### config.mk
export PLATFORM = asap7
export DESIGN_NAME = audio_i2s_serializer
export DESIGN_NICKNAME = d
export VERILOG_FILES = /design/src/rtl/audio_i2s_serializer.sv
export SDC_FILE = /design/constraint.sdc
export NUM_CORES = 1
export LEC_CHECK = 0
export ABC_AREA = 1
export BUFFER_PORTS_ARGS = -buffer_cell BUFx2_ASAP7_75t_R
export CAP_MARGIN = 10
export CORE_MARGIN = 3
export CORE_UTILIZATION = 54
export CORNER = BC
export DETAILED_ROUTE_END_ITERATION = 16
export HOLD_SLACK_MARGIN = 2.0
export PLACE_DENSITY = 0.76
export SLEW_MARGIN = 40
export SYNTH_ARGS = -nofsm -noshare
export SYNTH_HDL_FRONTEND = slang
export SYNTH_SLANG_ARGS = --single-unit
### constraint.sdc
# times in ps, capacitances in fF
create_clock -name clk -period 210 [get_ports clk]
set_clock_uncertainty 15 [all_clocks]
set_input_delay 42 -clock clk [delete_from_list [all_inputs] [get_ports clk]]
set_output_delay 42 -clock clk [all_outputs]
set_load 1 [all_outputs]
### src/rtl/audio_i2s_serializer.sv
// audio_i2s_serializer: stereo I2S / left-justified serializer for the board audio DAC.
// Latency: a pair accepted in frame N is shifted out in frame N+1 (left MSB 0 (LJ) or 1 (I2S) bck after ws falls).
// Backpressure: one-deep holding buffer; in_ready drops once it is full and reopens only at the next frame load.
// Optional build macro AUDIO_SER_MUTE_EN adds a 'mute' input, sampled at each frame load.
module audio_i2s_serializer #(
    parameter int DATA_W       = 16,
    parameter int SLOT_BITS    = 32,
    parameter int BCK_DIV_LOG2 = 2,
    parameter int I2S_MODE     = 1
) (
    input  logic              clk,
    input  logic              rst_n,
    input  logic [DATA_W-1:0] in_left,
    input  logic [DATA_W-1:0] in_right,
    input  logic              in_valid,
`ifdef AUDIO_SER_MUTE_EN
    input  logic              mute,
`endif
    output logic              in_ready,
    output logic              frame_start,
    output logic              underrun,
    output logic              audio_appsel,
    output logic              audio_sysclk,
    output logic              audio_bck,
    output logic              audio_ws,
    output logic              audio_data
);

    localparam int BIT_W = $clog2(2 * SLOT_BITS);
    localparam int POS_W = $clog2(SLOT_BITS);
    localparam logic [POS_W:0] C_DATA_W = (POS_W + 1)'(DATA_W);

    logic [BCK_DIV_LOG2-1:0] r_div_cnt;
    logic [BIT_W-1:0]        r_bit_cnt;
    logic [DATA_W-1:0]       r_act_l;
    logic [DATA_W-1:0]       r_act_r;
    logic [DATA_W-1:0]       r_hold_l;
    logic [DATA_W-1:0]       r_hold_r;
    logic                    r_hold_vld;
    logic                    r_rdy_en;

    logic                    w_tick;
    logic                    w_frame_load;
    logic                    w_accept;
    logic                    w_lj_bit;
    logic                    w_mute_now;
    logic [POS_W-1:0]        w_pos;
    logic [DATA_W-1:0]       w_chan;
    logic [DATA_W-1:0]       w_shift;

    // tick = bck falling edge (divider wraps); frame load = tick that wraps the bit counter
    assign w_tick       = &r_div_cnt;
    assign w_frame_load = w_tick & (&r_bit_cnt);
    assign w_pos        = r_bit_cnt[POS_W-1:0];

    // r_rdy_en keeps in_ready low while in reset and until the first clock after release
    assign in_ready     = r_rdy_en & (~r_hold_vld | w_frame_load);
    assign w_accept     = in_valid & in_ready;

    assign frame_start  = w_frame_load;
    assign underrun     = w_frame_load & ~r_hold_vld;
    assign audio_appsel = 1'b1;
    assign audio_sysclk = clk;
    assign audio_bck    = r_div_cnt[BCK_DIV_LOG2-1];
    assign audio_ws     = r_bit_cnt[BIT_W-1];

`ifdef AUDIO_SER_MUTE_EN
    logic r_mute;

    // mute is latched only at frame load so a frame is either fully muted or not at all
    always_ff @(posedge clk or negedge rst_n) begin
        if (!rst_n) begin
            r_mute <= 1'b0;
        end else if (w_frame_load) begin
            r_mute <= mute;
        end
    end

    assign w_mute_now = r_mute;
`else
    assign w_mute_now = 1'b0;
`endif

    // free-running bck divider, slot bit counter and post-reset ready enable
    always_ff @(posedge clk or negedge rst_n) begin
        if (!rst_n) begin
            r_div_cnt <= '0;
            r_bit_cnt <= '0;
            r_rdy_en  <= 1'b0;
        end else begin
            r_div_cnt <= r_div_cnt + 1'b1;
            r_rdy_en  <= 1'b1;
            if (w_tick) begin
                r_bit_cnt <= r_bit_cnt + 1'b1;
            end
        end
    end

    // holding buffer and active frame; a load drains the buffer before a same-cycle accept refills it
    always_ff @(posedge clk or negedge rst_n) begin
        if (!rst_n) begin
            r_act_l    <= '0;
            r_act_r    <= '0;
            r_hold_l   <= '0;
            r_hold_r   <= '0;
            r_hold_vld <= 1'b0;
        end else begin
            if (w_frame_load && r_hold_vld) begin
                r_act_l <= r_hold_l;
                r_act_r <= r_hold_r;
            end
            if (w_accept) begin
                r_hold_l   <= in_left;
                r_hold_r   <= in_right;
                r_hold_vld <= 1'b1;
            end else if (w_frame_load) begin
                r_hold_vld <= 1'b0;
            end
        end
    end

    // left-justified bit for the current slot position: MSB first, zero padding past DATA_W
    always_comb begin
        w_chan   = r_bit_cnt[BIT_W-1] ? r_act_r : r_act_l;
        w_shift  = w_chan << w_pos;
        w_lj_bit = 1'b0;
        if (({1'b0, w_pos} < C_DATA_W) && !w_mute_now) begin
            w_lj_bit = w_shift[DATA_W-1];
        end
    end

    generate
        if (I2S_MODE != 0) begin : g_i2s
            logic r_dly;

            // one-bck delay: capture the bit of the slot position that is just ending
            always_ff @(posedge clk or negedge rst_n) begin
                if (!rst_n) begin
                    r_dly <= 1'b0;
                end else if (w_tick) begin
                    r_dly <= w_lj_bit;
                end
            end

            assign audio_data = r_dly;
        end else begin : g_lj
            assign audio_data = w_lj_bit;
        end
    endgenerate

endmodule
# ---- Word level (Yosys, flattened, before mapping)
# Index checks and enable logic that the tools add are counted.
dict set report totals {
  regBits 75
  in_bits 35
  wordCells 27
}
dict set report op_classes {
  shifts 1
  n_reduce_logical 4
  n_bitwise 6
  add_sub_neg 2
  magnitude_cmp 1
  n_mux 4
}
# operator n
set op_table {}
lappend op_table {{$mux W16} 1}
lappend op_table {{$shl A16 B5 Y16} 1}
lappend op_table {{$add A6 B1 Y6 const B} 1}
lappend op_table {{$reduce_and A6 Y1} 1}
lappend op_table {{$lt A5 B5 Y1 const B} 1}
lappend op_table {{$and A1 B1 Y1} 4}
lappend op_table {{$mux W1} 3}
lappend op_table {{$add A2 B1 Y2 const B} 1}
lappend op_table {{$reduce_and A2 Y1} 1}
lappend op_table {{$reduce_bool A2 Y1} 1}
lappend op_table {{$logic_and A1 B1 Y1} 1}
lappend op_table {{$not A1 Y1} 1}
lappend op_table {{$or A1 B1 Y1} 1}

# ---- Depth between registers and ports, before layout
# Gate-level depths: netlist (run 1).
dict set report depth {
  ltp_word 6
  ltp_mapped 10
  ltp_nobuf 8
}

==> results of run 1 <==
==> cells by family (layout without fill, tap and decap cells) <==
kind of cell              Yosys count  in the layout
other                               1             77
buffers and inverters              74            211
and+or+nand+nor                   135            138
DFF                                75             75
xor gates and xnor gates            6              6
AOI/OAI and AO/OA                  86             86
==> power groups by stage <==
stage / sequential (W) / clock (W) / combinational [W]
after global routing: 0.000337 / 0.000429 / 0.0000718
after CTS: 0.000337 / 0.000406 / 0.0000650
final: 0.000337 / 0.000408 / 0.0000675
after detailed placement: 0.000349 / 0.00000917 / 0.0000463
after global placement: 0.000349 / 0.00000917 / 0.0000459
after floorplan: 0.000349 / 0.00000917 / 0.0000171
==> path summary, 6_finish.rpt <==
kind / depth (start not counted) / slack, ps / start / endpoint
setup / recovery: 6 / -21 / r_bit_cnt[0] / frame_start
hold / removal: 4 / 6 / in_left[7] / r_hold_l[7]
setup reg to reg: 11 / -17 / r_bit_cnt[0] / r_act_r[10]
max in group asynchronous: 4 / 124 / rst_n / r_rdy_en
min in group asynchronous: 3 / 8 / rst_n / r_hold_r[6]
hold reg to reg: 1 / 24 / r_hold_vld / r_hold_vld
==> timing repair <==
item / CTS / global route
gates cloned: 5 / 8
hold buffers: 46 / 0
resized for setup: 30 / 59
setup buffers: 7 / 8
endpoints found under the setup margin: 23 / 68
hold endpoints to repair: 52 / 0
pin swaps: 12 / 22
==> registers in the layout, indices dropped and copies added (netlist names) <==
register    count
r_div_cnt       2
r_hold_l       16
r_hold_r       16
audio_data      1
r_act_l        16
r_hold_vld      1
r_act_r        16
r_bit_cnt       6
r_rdy_en        1
==> placed cells by master, fill, tap and decap left out, drive strengths merged <==
| master | count |
|---|---|
| AND2 | 20 |
| AND3 | 4 |
| AO21 | 22 |
| AOI21 | 14 |
| AOI211 | 1 |
| AOI221 | 1 |
| BUF | 153 |
| DFFASRHQN | 75 |
| INV | 58 |
| NAND2 | 55 |
| NAND3 | 1 |
| NOR2 | 58 |
| OA21 | 20 |
| OAI21 | 28 |
| TIEHI | 77 |
| XOR2 | 6 |
==> stage by stage <==
| stage | std cells | setup slack (ps) | setup TNS [ps] | hold slack, ps |
|---|---|---|---|---|
| 2_1_floorplan | 453 | 1.01 | 0 | 10.1 |
| 3_3_place_gp | 577 | 0.278 | 0 | 21.3 |
| 3_5_place_dp | 577 | -3.02 | -11.1 | 22.9 |
| 4_1_cts | 651 | -27.0 | -374 | 2.05 |
| 5_1_grt | 667 | -28.0 | -1079 | 2.92 |
| 6_report | 667 | -21.2 | -692 | 5.85 |
==> tightest hold or removal path, stage by stage <==
cell     delay [ps]
BUFx2            10
BUFx2            12
INVx1             6
OAI21x1           6
==> per-layer routing <==
layer	wire length, um	up-vias	track usage
M7	0	-	0
M6	0	0	0
M5	63	0	0.0285
M4	131	32	0.0219
M3	583	187	0.0987
M2	368	2132	0.0998
M1	-	1500	-
==> final cells by class <==
| cell class | instances | area (um2) | area share |
|---|---|---|---|
| multi-input cells | 230 | 26.5 | 0.341 |
| well taps | 74 | 2.16 | 0.0278 |
| repair buffers | 139 | 12.8 | 0.165 |
| flip-flops and latches | 75 | 28.4 | 0.366 |
| tie cells | 77 | 3.37 | 0.0434 |
| inverters | 54 | 2.41 | 0.0310 |
| clock inverters | 4 | 0.335 | 0.00432 |
| clock buffers | 14 | 1.63 | 0.0210 |
==> out/results.tsv, run 1 <==
stage	metric	value	unit
logic_synthesis	yosys warns	1	
power	Net Sw Frac	0.306	
logic_synthesis	simple-gate area share of the yosys netlist	0.240	
worst_setup_path	CP Max Fanout	4	
sta	Fin. Hold Viols	0	
worst_setup_path	kind of critical path	reg2out	
floorplanning	Die ar.	267	um2
worst_setup_path	CP max stage delay	54	ps
placement	Post-DP HPWL	747	um
outcome	outcome	finished with violations	
global_routing	vias in the first global route	3638	
sta	Slew Limit Fails	0	
logic_synthesis	compound-gate portion of the synthesized area	0.160	
floorplanning	Core Region	102	um2
global_routing	total track usage	0.0507	
job	number of max-cap violations	0	
logic_synthesis	synth unique cells	24	
worst_setup_path	Req. time, crit path	153	ps
worst_setup_path	largest delay contributor family on the critical path	flip-flops	
detailed_routing	TritonRoute pass-1 iters	2	
sta	Slew headroom	0.844	
logic_synthesis	sequential area share after synthesis	0.494	
worst_setup_path	CP Buf/Inv Count	3	
sta	Peak Freq	4330	MHz
cells_and_area	Post-layout nets	623	
clock_network	CTS H-tree lvls	3	
clock_network	CTS Buffer Depth	2	
placement	IO buf count	41	
floorplanning	Die Span X	16.3	um
global_routing	grt total ovfl	0	
power	P per Cell Area	10500	nW/um2
detailed_routing	post-route ant nets	0	
logic_synthesis	Synth top area share	0.494	
worst_setup_path	Worst setup SP type	flip-flop	
logic_synthesis	Post-Syn Area	57.6	um2
detailed_routing	DR WL/cell	1.72	um
worst_setup_path	Max stage delay cell, worst path	DFFASRHQNx1	
sta	min Tclk post-route	231	ps
cells_and_area	Antenna Cells	0	
placement	RePlAce Congestion	0.548	
power	combinational share of power	0.083	
sta	Least-Margin Pin Slew	50.0	ps
power	Switch Pwr	0.000249	W
power	sequential power share	0.415	
detailed_routing	DRT iter0 DRCs	61	
worst_setup_path	crit path DAT	174	ps
power	Pwr Total	0.000813	W
detailed_routing	final WL	1150	um
clock_network	Skew-Pair Late Insertion Delay	47	ps
logic_synthesis	Primary FF master, synth	DFFASRHQNx1	
sta	Final Cycle Share	1.10	
logic_synthesis	Seq cells post-synth	75	
logic_synthesis	Synth area leader	DFFASRHQNx1	
sta	RSZ-0062 raised after global routing	yes	
outcome	violated checks	setup timing	
floorplanning	# rows	37	
detailed_routing	via count	3851	
logic_synthesis	asr flop ratio synth	1.00	
detailed_routing	vias per cell	5.77	
logic_synthesis	main combinational cell family by area after synthesis	simple AND/OR/NAND/NOR gates	
power	worst vdd ir	5290	uV
logic_synthesis	Mapped Avg Cell Area	0.153	um2
power	P_int	0.000564	W
cells_and_area	Finished Cell Area	77.7	um2
global_routing	largest net degree at the start of global routing	32	
cells_and_area	Fill cells	458	
power	Clk network pwr share	0.502	
clock_network	CTS tree	built	
clock_network	Root Buffer	BUFx2	
logic_synthesis	Mapped Cells	377	
global_routing	first-pass GRT wire length	1730	um
floorplanning	Initial Utilization	0.562	
logic_synthesis	Post-synth top cells	DFFASRHQNx1, INVx1, NAND2x1, NOR2x1, OAI21x1	
floorplanning	# IOs	43	
cells_and_area	fraction of layout cells with a size suffix above 1	0.454	
cells_and_area	Layout area overhead	34.8	%
logic_synthesis	Adder-Cell Fraction of Synth Area	0	
clock_network	CTS Buf Count	9	
worst_setup_path	critical path's most frequent cell	BUFx6f	
hold_path	worst min path class	in2reg	
logic_synthesis	XOR/XNOR Fraction of Synth Area	0.0167	
sta	# setup viols final	67	
sta	Final WS setup	-21.2	ps
clock_network	Worst-path clk slew	28	ps
floorplanning	Die Ht	16.3	um
logic_synthesis	most common cell in the netlist	DFFASRHQNx1	
placement	Area after DPL	66.4	um2
power	Lkg Pwr	48.8	nW
logic_synthesis	ranking of synthesized cells by area	DFFASRHQNx1, NAND2x1, OAI21x1, NOR2x2, NOR2x1	
worst_setup_path	CP Cell Sequence	NOR2x2 > AND3x4 > NAND3x2 > INVx2 > BUFx6f > BUFx6f	
detailed_routing	DRC Markers	0	
cells_and_area	final core utilization	0.758	
worst_setup_path	CP endpoint kind	output pin	
No activity file was read; power rests on OpenSTA's default activity.
==> run 2, diff against run 1 <==
Settings changed: SKIP_CTS_REPAIR_TIMING from default to 1.
==> out/results.tsv, run 2 (synthesized netlist as in run 1, its figures left out) <==
stage	metric	value	unit
sta	# setup viols final	32	
worst_setup_path	CP Cell Sequence	NOR2x2 > AND3x4 > NAND3x2 > INVx2 > BUFx6f > BUFx6f	
hold_path	Worst Hold Depth	3	
cells_and_area	Layout area overhead	31.8	%
power	worst vdd ir	5250	uV
power	combinational share of power	0.073	
cells_and_area	Post-layout nets	604	
cells_and_area	most common library cell in the layout ignoring fill and taps	TIEHIx1	
hold_path	worst min path class	in2reg	
clock_network	CTS Buf Count	9	
clock_network	Skew-Pair Late Insertion Delay	38	ps
clock_network	CTS tree	built	
power	sequential power share	0.411	
cells_and_area	commonest non-fill, non-tap cells in the layout	TIEHIx1, DFFASRHQNx1, BUFx2	
worst_setup_path	CP endpoint kind	output pin	
detailed_routing	DR WL/cell	1.68	um
placement	IO buf count	41	
worst_setup_path	Critical R2R Capture	r_hold_r[10]	
worst_setup_path	largest delay contributor family on the critical path	flip-flops	
global_routing	first-pass GRT wire length	1550	um
global_routing	grt total ovfl	0	
sta	Slew Limit Fails	0	
detailed_routing	TritonRoute pass-1 iters	4	
sta	RSZ-0062 raised after global routing	yes	
cells_and_area	Finished Cell Area	75.9	um2
power	P_int	0.000574	W
worst_setup_path	critical path's most frequent cell	BUFx6f	
cells_and_area	fraction of layout cells with a size suffix above 1	0.397	
worst_setup_path	Max stage delay cell, worst path	DFFASRHQNx1	
job	number of max-cap violations	0	
power	Net Sw Frac	0.301	
sta	min Tclk post-route	234	ps
clock_network	CTS Buffer Depth	2	
worst_setup_path	R2R setup slack	-18	ps
worst_setup_path	CP Max Fanout	4	
detailed_routing	vias per cell	5.75	
worst_setup_path	CP Buf/Inv Count	3	
floorplanning	Core Region	102	um2
placement	Place WS	-3.02	ps
global_routing	largest net degree at the start of global routing	32	
placement	Post-DP HPWL	747	um
floorplanning	# IOs	43	
floorplanning	Die Span X	16.3	um
hold_path	hold path startpoint	in_right[1]	
global_routing	total track usage	0.0452	
clock_network	Root Buffer	BUFx2	
power	Switch Pwr	0.000247	W
cells_and_area	Antenna Cells	0	
global_routing	vias in the first global route	3325	
worst_setup_path	Req. time, crit path	153	ps
power	Clk network pwr share	0.516	
clock_network	Worst-path clk slew	28	ps
sta	Least-Margin Pin Slew	80.6	ps
sta	Slew headroom	0.748	
worst_setup_path	kind of critical path	reg2out	
outcome	outcome	finished with violations	
detailed_routing	via count	3727	
floorplanning	Initial Utilization	0.562	
worst_setup_path	FF-to-FF Start	r_bit_cnt[0]	
sta	Fin. Hold Viols	0	
floorplanning	Die Ht	16.3	um
floorplanning	# rows	37	
placement	RePlAce Congestion	0.548	
worst_setup_path	Worst setup SP type	flip-flop	
sta	Peak Freq	4270	MHz
sta	setup_tns	-248	ps
detailed_routing	DRT iter0 DRCs	68	
power	P per Cell Area	10800	nW/um2
power	Lkg Pwr	49.1	nW
detailed_routing	DRC Markers	0	
floorplanning	Die ar.	267	um2
worst_setup_path	FF-to-FF path depth	9	
detailed_routing	post-route ant nets	0	
outcome	violated checks	setup timing	
clock_network	CTS H-tree lvls	3	
sta	Final WS setup	-24.2	ps
worst_setup_path	crit path DAT	177	ps
placement	Area after DPL	66.4	um2
detailed_routing	final WL	1090	um
sta	Final Cycle Share	1.12	
worst_setup_path	CP max stage delay	54	ps
hold_path	hold endpoint	r_hold_r[1]	
-- run 2: changes by cell type in the layout (fill, tap and decap cells not counted), sizes merged --
cell   change
BUF       -17
NAND2      -2
-- run 2: cell type report --
class | instances | area [um2]
Clock buffer | 15 | 1.75
Clock inverter | 4 | 0.335
Fill cell | 474 | 26.6
Inverter | 54 | 2.41
Multi-Input combinational cell | 228 | 25.3
Sequential cell | 75 | 28.4
Tap cell | 74 | 2.16
Tie cell | 77 | 3.37
Timing Repair Buffer | 121 | 12.1
-- run 2: power by group through the flow --
stage	registers, W	logic [W]	clock network [W]
global placement	0.000349	0.0000459	0.00000917
floorplan	0.000349	0.0000171	0.00000917
detailed placement	0.000349	0.0000463	0.00000917
finish	0.000338	0.0000599	0.000424
global route	0.000338	0.0000638	0.000445
CTS	0.000337	0.0000463	0.000377
-- run 2: layer usage --
metal,vias to the layer above,share of wire,GRT usage,wire length [um]
M1,1460,-,-,-
M2,2048,0.33,0.0905,358
M3,183,0.50,0.0809,548
M4,36,0.11,0.0222,119
M5,0,0.059,0.0300,64
M6,0,0,0,0
M7,-,0,0,0
-- run 2: how the worst max path moves through the flow --
| stage | cells after the start | end | slack (ps) | start |
|---|---|---|---|---|
| 3_3_place_gp | 8 | r_hold_r[10] | 0.3 | r_bit_cnt[1] |
| 4_1_cts | 6 | frame_start | -39 | r_bit_cnt[0] |
| 5_1_grt | 6 | frame_start | -31 | r_bit_cnt[1] |
| 3_5_place_dp | 8 | r_hold_r[10] | -3 | r_bit_cnt[1] |
| 6_report | 6 | frame_start | -24 | r_bit_cnt[0] |
| 2_1_floorplan | 8 | r_hold_r[12] | 1 | r_div_cnt[0] |
-- run 2: worst min-delay path: stages --
cell and delay (ps):
BUFx2 11, NOR2x1 10, NOR2x2 8
-- run 2: metrics by stage --
step           hold WS [ps]  instances  utilization  total power [W]
2_1_floorplan          10.1        453            -         0.000375
3_3_place_gp           21.3        577        0.648         0.000404
3_5_place_dp           22.9        577        0.648         0.000404
4_1_cts               -16.0        593        0.664         0.000761
5_1_grt                1.60        648        0.741         0.000847
6_report               2.86        648        0.741         0.000822
==> run 3, diff against run 2 <==
Settings changed: CAP_MARGIN 10 to default, CORE_UTILIZATION 54 to 64, PLACE_DENSITY 0.76 to 0.85.
Clock period 210 ps to 285 ps, I/O delays scaled along.
==> out/results.tsv, run 3 (synthesized netlist as in run 1, its figures left out) <==
stage	metric	value	unit
power	P per Cell Area	8310	nW/um2
cells_and_area	most common library cell in the layout ignoring fill and taps	TIEHIx1	
worst_setup_path	Max stage delay cell, worst path	BUFx2	
clock_network	Worst-path clk slew	28	ps
detailed_routing	final WL	926	um
placement	placed insts	553	
placement	RePlAce Congestion	0.539	
detailed_routing	TritonRoute pass-1 iters	4	
detailed_routing	DRC Markers	0	
cells_and_area	Finished Cell Area	67.2	um2
global_routing	first-pass GRT wire length	1550	um
detailed_routing	via count	3423	
clock_network	CTS tree	built	
cells_and_area	Layout area overhead	16.6	%
global_routing	vias in the first global route	3267	
power	Lkg Pwr	35.0	nW
sta	RSZ-0062 raised after global routing	no	
worst_setup_path	CP endpoint kind	output pin	
detailed_routing	DR WL/cell	1.59	um
worst_setup_path	Worst setup SP type	clock port	
floorplanning	Die ar.	240	um2
detailed_routing	DRT iter0 DRCs	55	
cells_and_area	Antenna Cells	0	
sta	setup_tns	0	ps
clock_network	Skew-Pair Late Insertion Delay	48	ps
floorplanning	# IOs	43	
global_routing	grt total ovfl	0	
clock_network	CTS H-tree lvls	3	
sta	Least-Margin Pin Slew	177	ps
worst_setup_path	Req. time, crit path	213	ps
clock_network	CTS Buf Count	9	
outcome	outcome	finished with violations	
cells_and_area	fraction of layout cells with a size suffix above 1	0.307	
sta	Slew Limit Fails	0	
sta	# setup viols final	0	
placement	Area after DPL	64.5	um2
detailed_routing	vias per cell	5.88	
sta	Fin Hold WS	-0.939	ps
global_routing	largest net degree at the start of global routing	76	
floorplanning	Die Span X	15.5	um
worst_setup_path	CP Cell Sequence	BUFx2 > BUFx2 > BUFx2	
global_routing	total track usage	0.0486	
floorplanning	Die Ht	15.5	um
outcome	violated checks	hold timing	
worst_setup_path	CP Max Fanout	11	
worst_setup_path	CP max stage delay	26	ps
worst_setup_path	critical path's most frequent cell	BUFx2	
placement	IO buf count	41	
floorplanning	# rows	34	
clock_network	CTS Buffer Depth	2	
placement	Post-DP HPWL	705	um
cells_and_area	fin cells	582	
job	number of max-cap violations	0	
floorplanning	Core Region	86.8	um2
worst_setup_path	crit path DAT	208	ps
sta	Fin. Hold Viols	1	
sta	Slew headroom	0.446	
power	worst vdd ir	2900	uV
hold_path	worst min path class	in2async	
worst_setup_path	kind of critical path	clk2out	
clock_network	Root Buffer	BUFx2	
cells_and_area	Post-layout nets	545	
floorplanning	Initial Utilization	0.664	
detailed_routing	post-route ant nets	0	
cells_and_area	commonest non-fill, non-tap cells in the layout	TIEHIx1, DFFASRHQNx1, BUFx2	
run 3: where the power goes:
part / leakage (nW) / internal (W) / switching, W / total (W)
clock network: 1.33 / 0.000130 / 0.000142 / 0.000272
registers: 8.13 / 0.000249 / 0.000000132 / 0.000249
logic: 25.5 / 0.0000128 / 0.0000249 / 0.0000377
total: 35.0 / 0.000391 / 0.000167 / 0.000558
run 3: final cells by class:
type / count / area, um2
Sequential cell: 75 / 28.4
Multi-Input combinational cell: 227 / 24.0
Fill cell: 431 / 19.6
Timing Repair Buffer: 65 / 5.25
Tie cell: 77 / 3.37
Inverter: 54 / 2.39
Tap cell: 68 / 1.98
Clock buffer: 14 / 1.55
Clock inverter: 2 / 0.175
run 3: layer usage:
metal	vias to the layer above	global-route usage	wire length, um
M1	1340	-	-
M6	0	0	0
M4	33	0.0269	128
M2	1856	0.0967	300
M5	0	0.0248	52
M7	-	0	0
M3	194	0.0911	445
run 3: critical path, delay by kind of cell:
kind,cells,cell delay [ps]
buffers and inverters,3,64
run 3: path summary, 6_finish.rpt:
path                            cells past startpoint    startpoint  slack [ps]      endpoint
worst max register to register                      7  r_div_cnt[0]          38  r_hold_l[11]
min in group clk                                    3   in_right[0]           4   r_hold_r[0]
worst min-delay path                                2         rst_n        -0.9    r_act_l[7]
worst max-delay path                                3           clk           5  audio_sysclk
max in group asynchronous                           2         rst_n         192   r_hold_r[5]
worst min register to register                      1    r_hold_vld          24    r_hold_vld
run 3: per-stage QoR:
stage               setup slack (ps)  power (W)  hold slack, ps  utilization
detailed placement              49.6   0.000297            23.8        0.744
CTS                             3.68   0.000554            1.28        0.763
floorplan                       59.4   0.000276            20.9            -
finish                          5.06   0.000558          -0.939        0.774
global route                   0.225   0.000573            1.78        0.774
global placement                53.5   0.000297            23.2        0.744
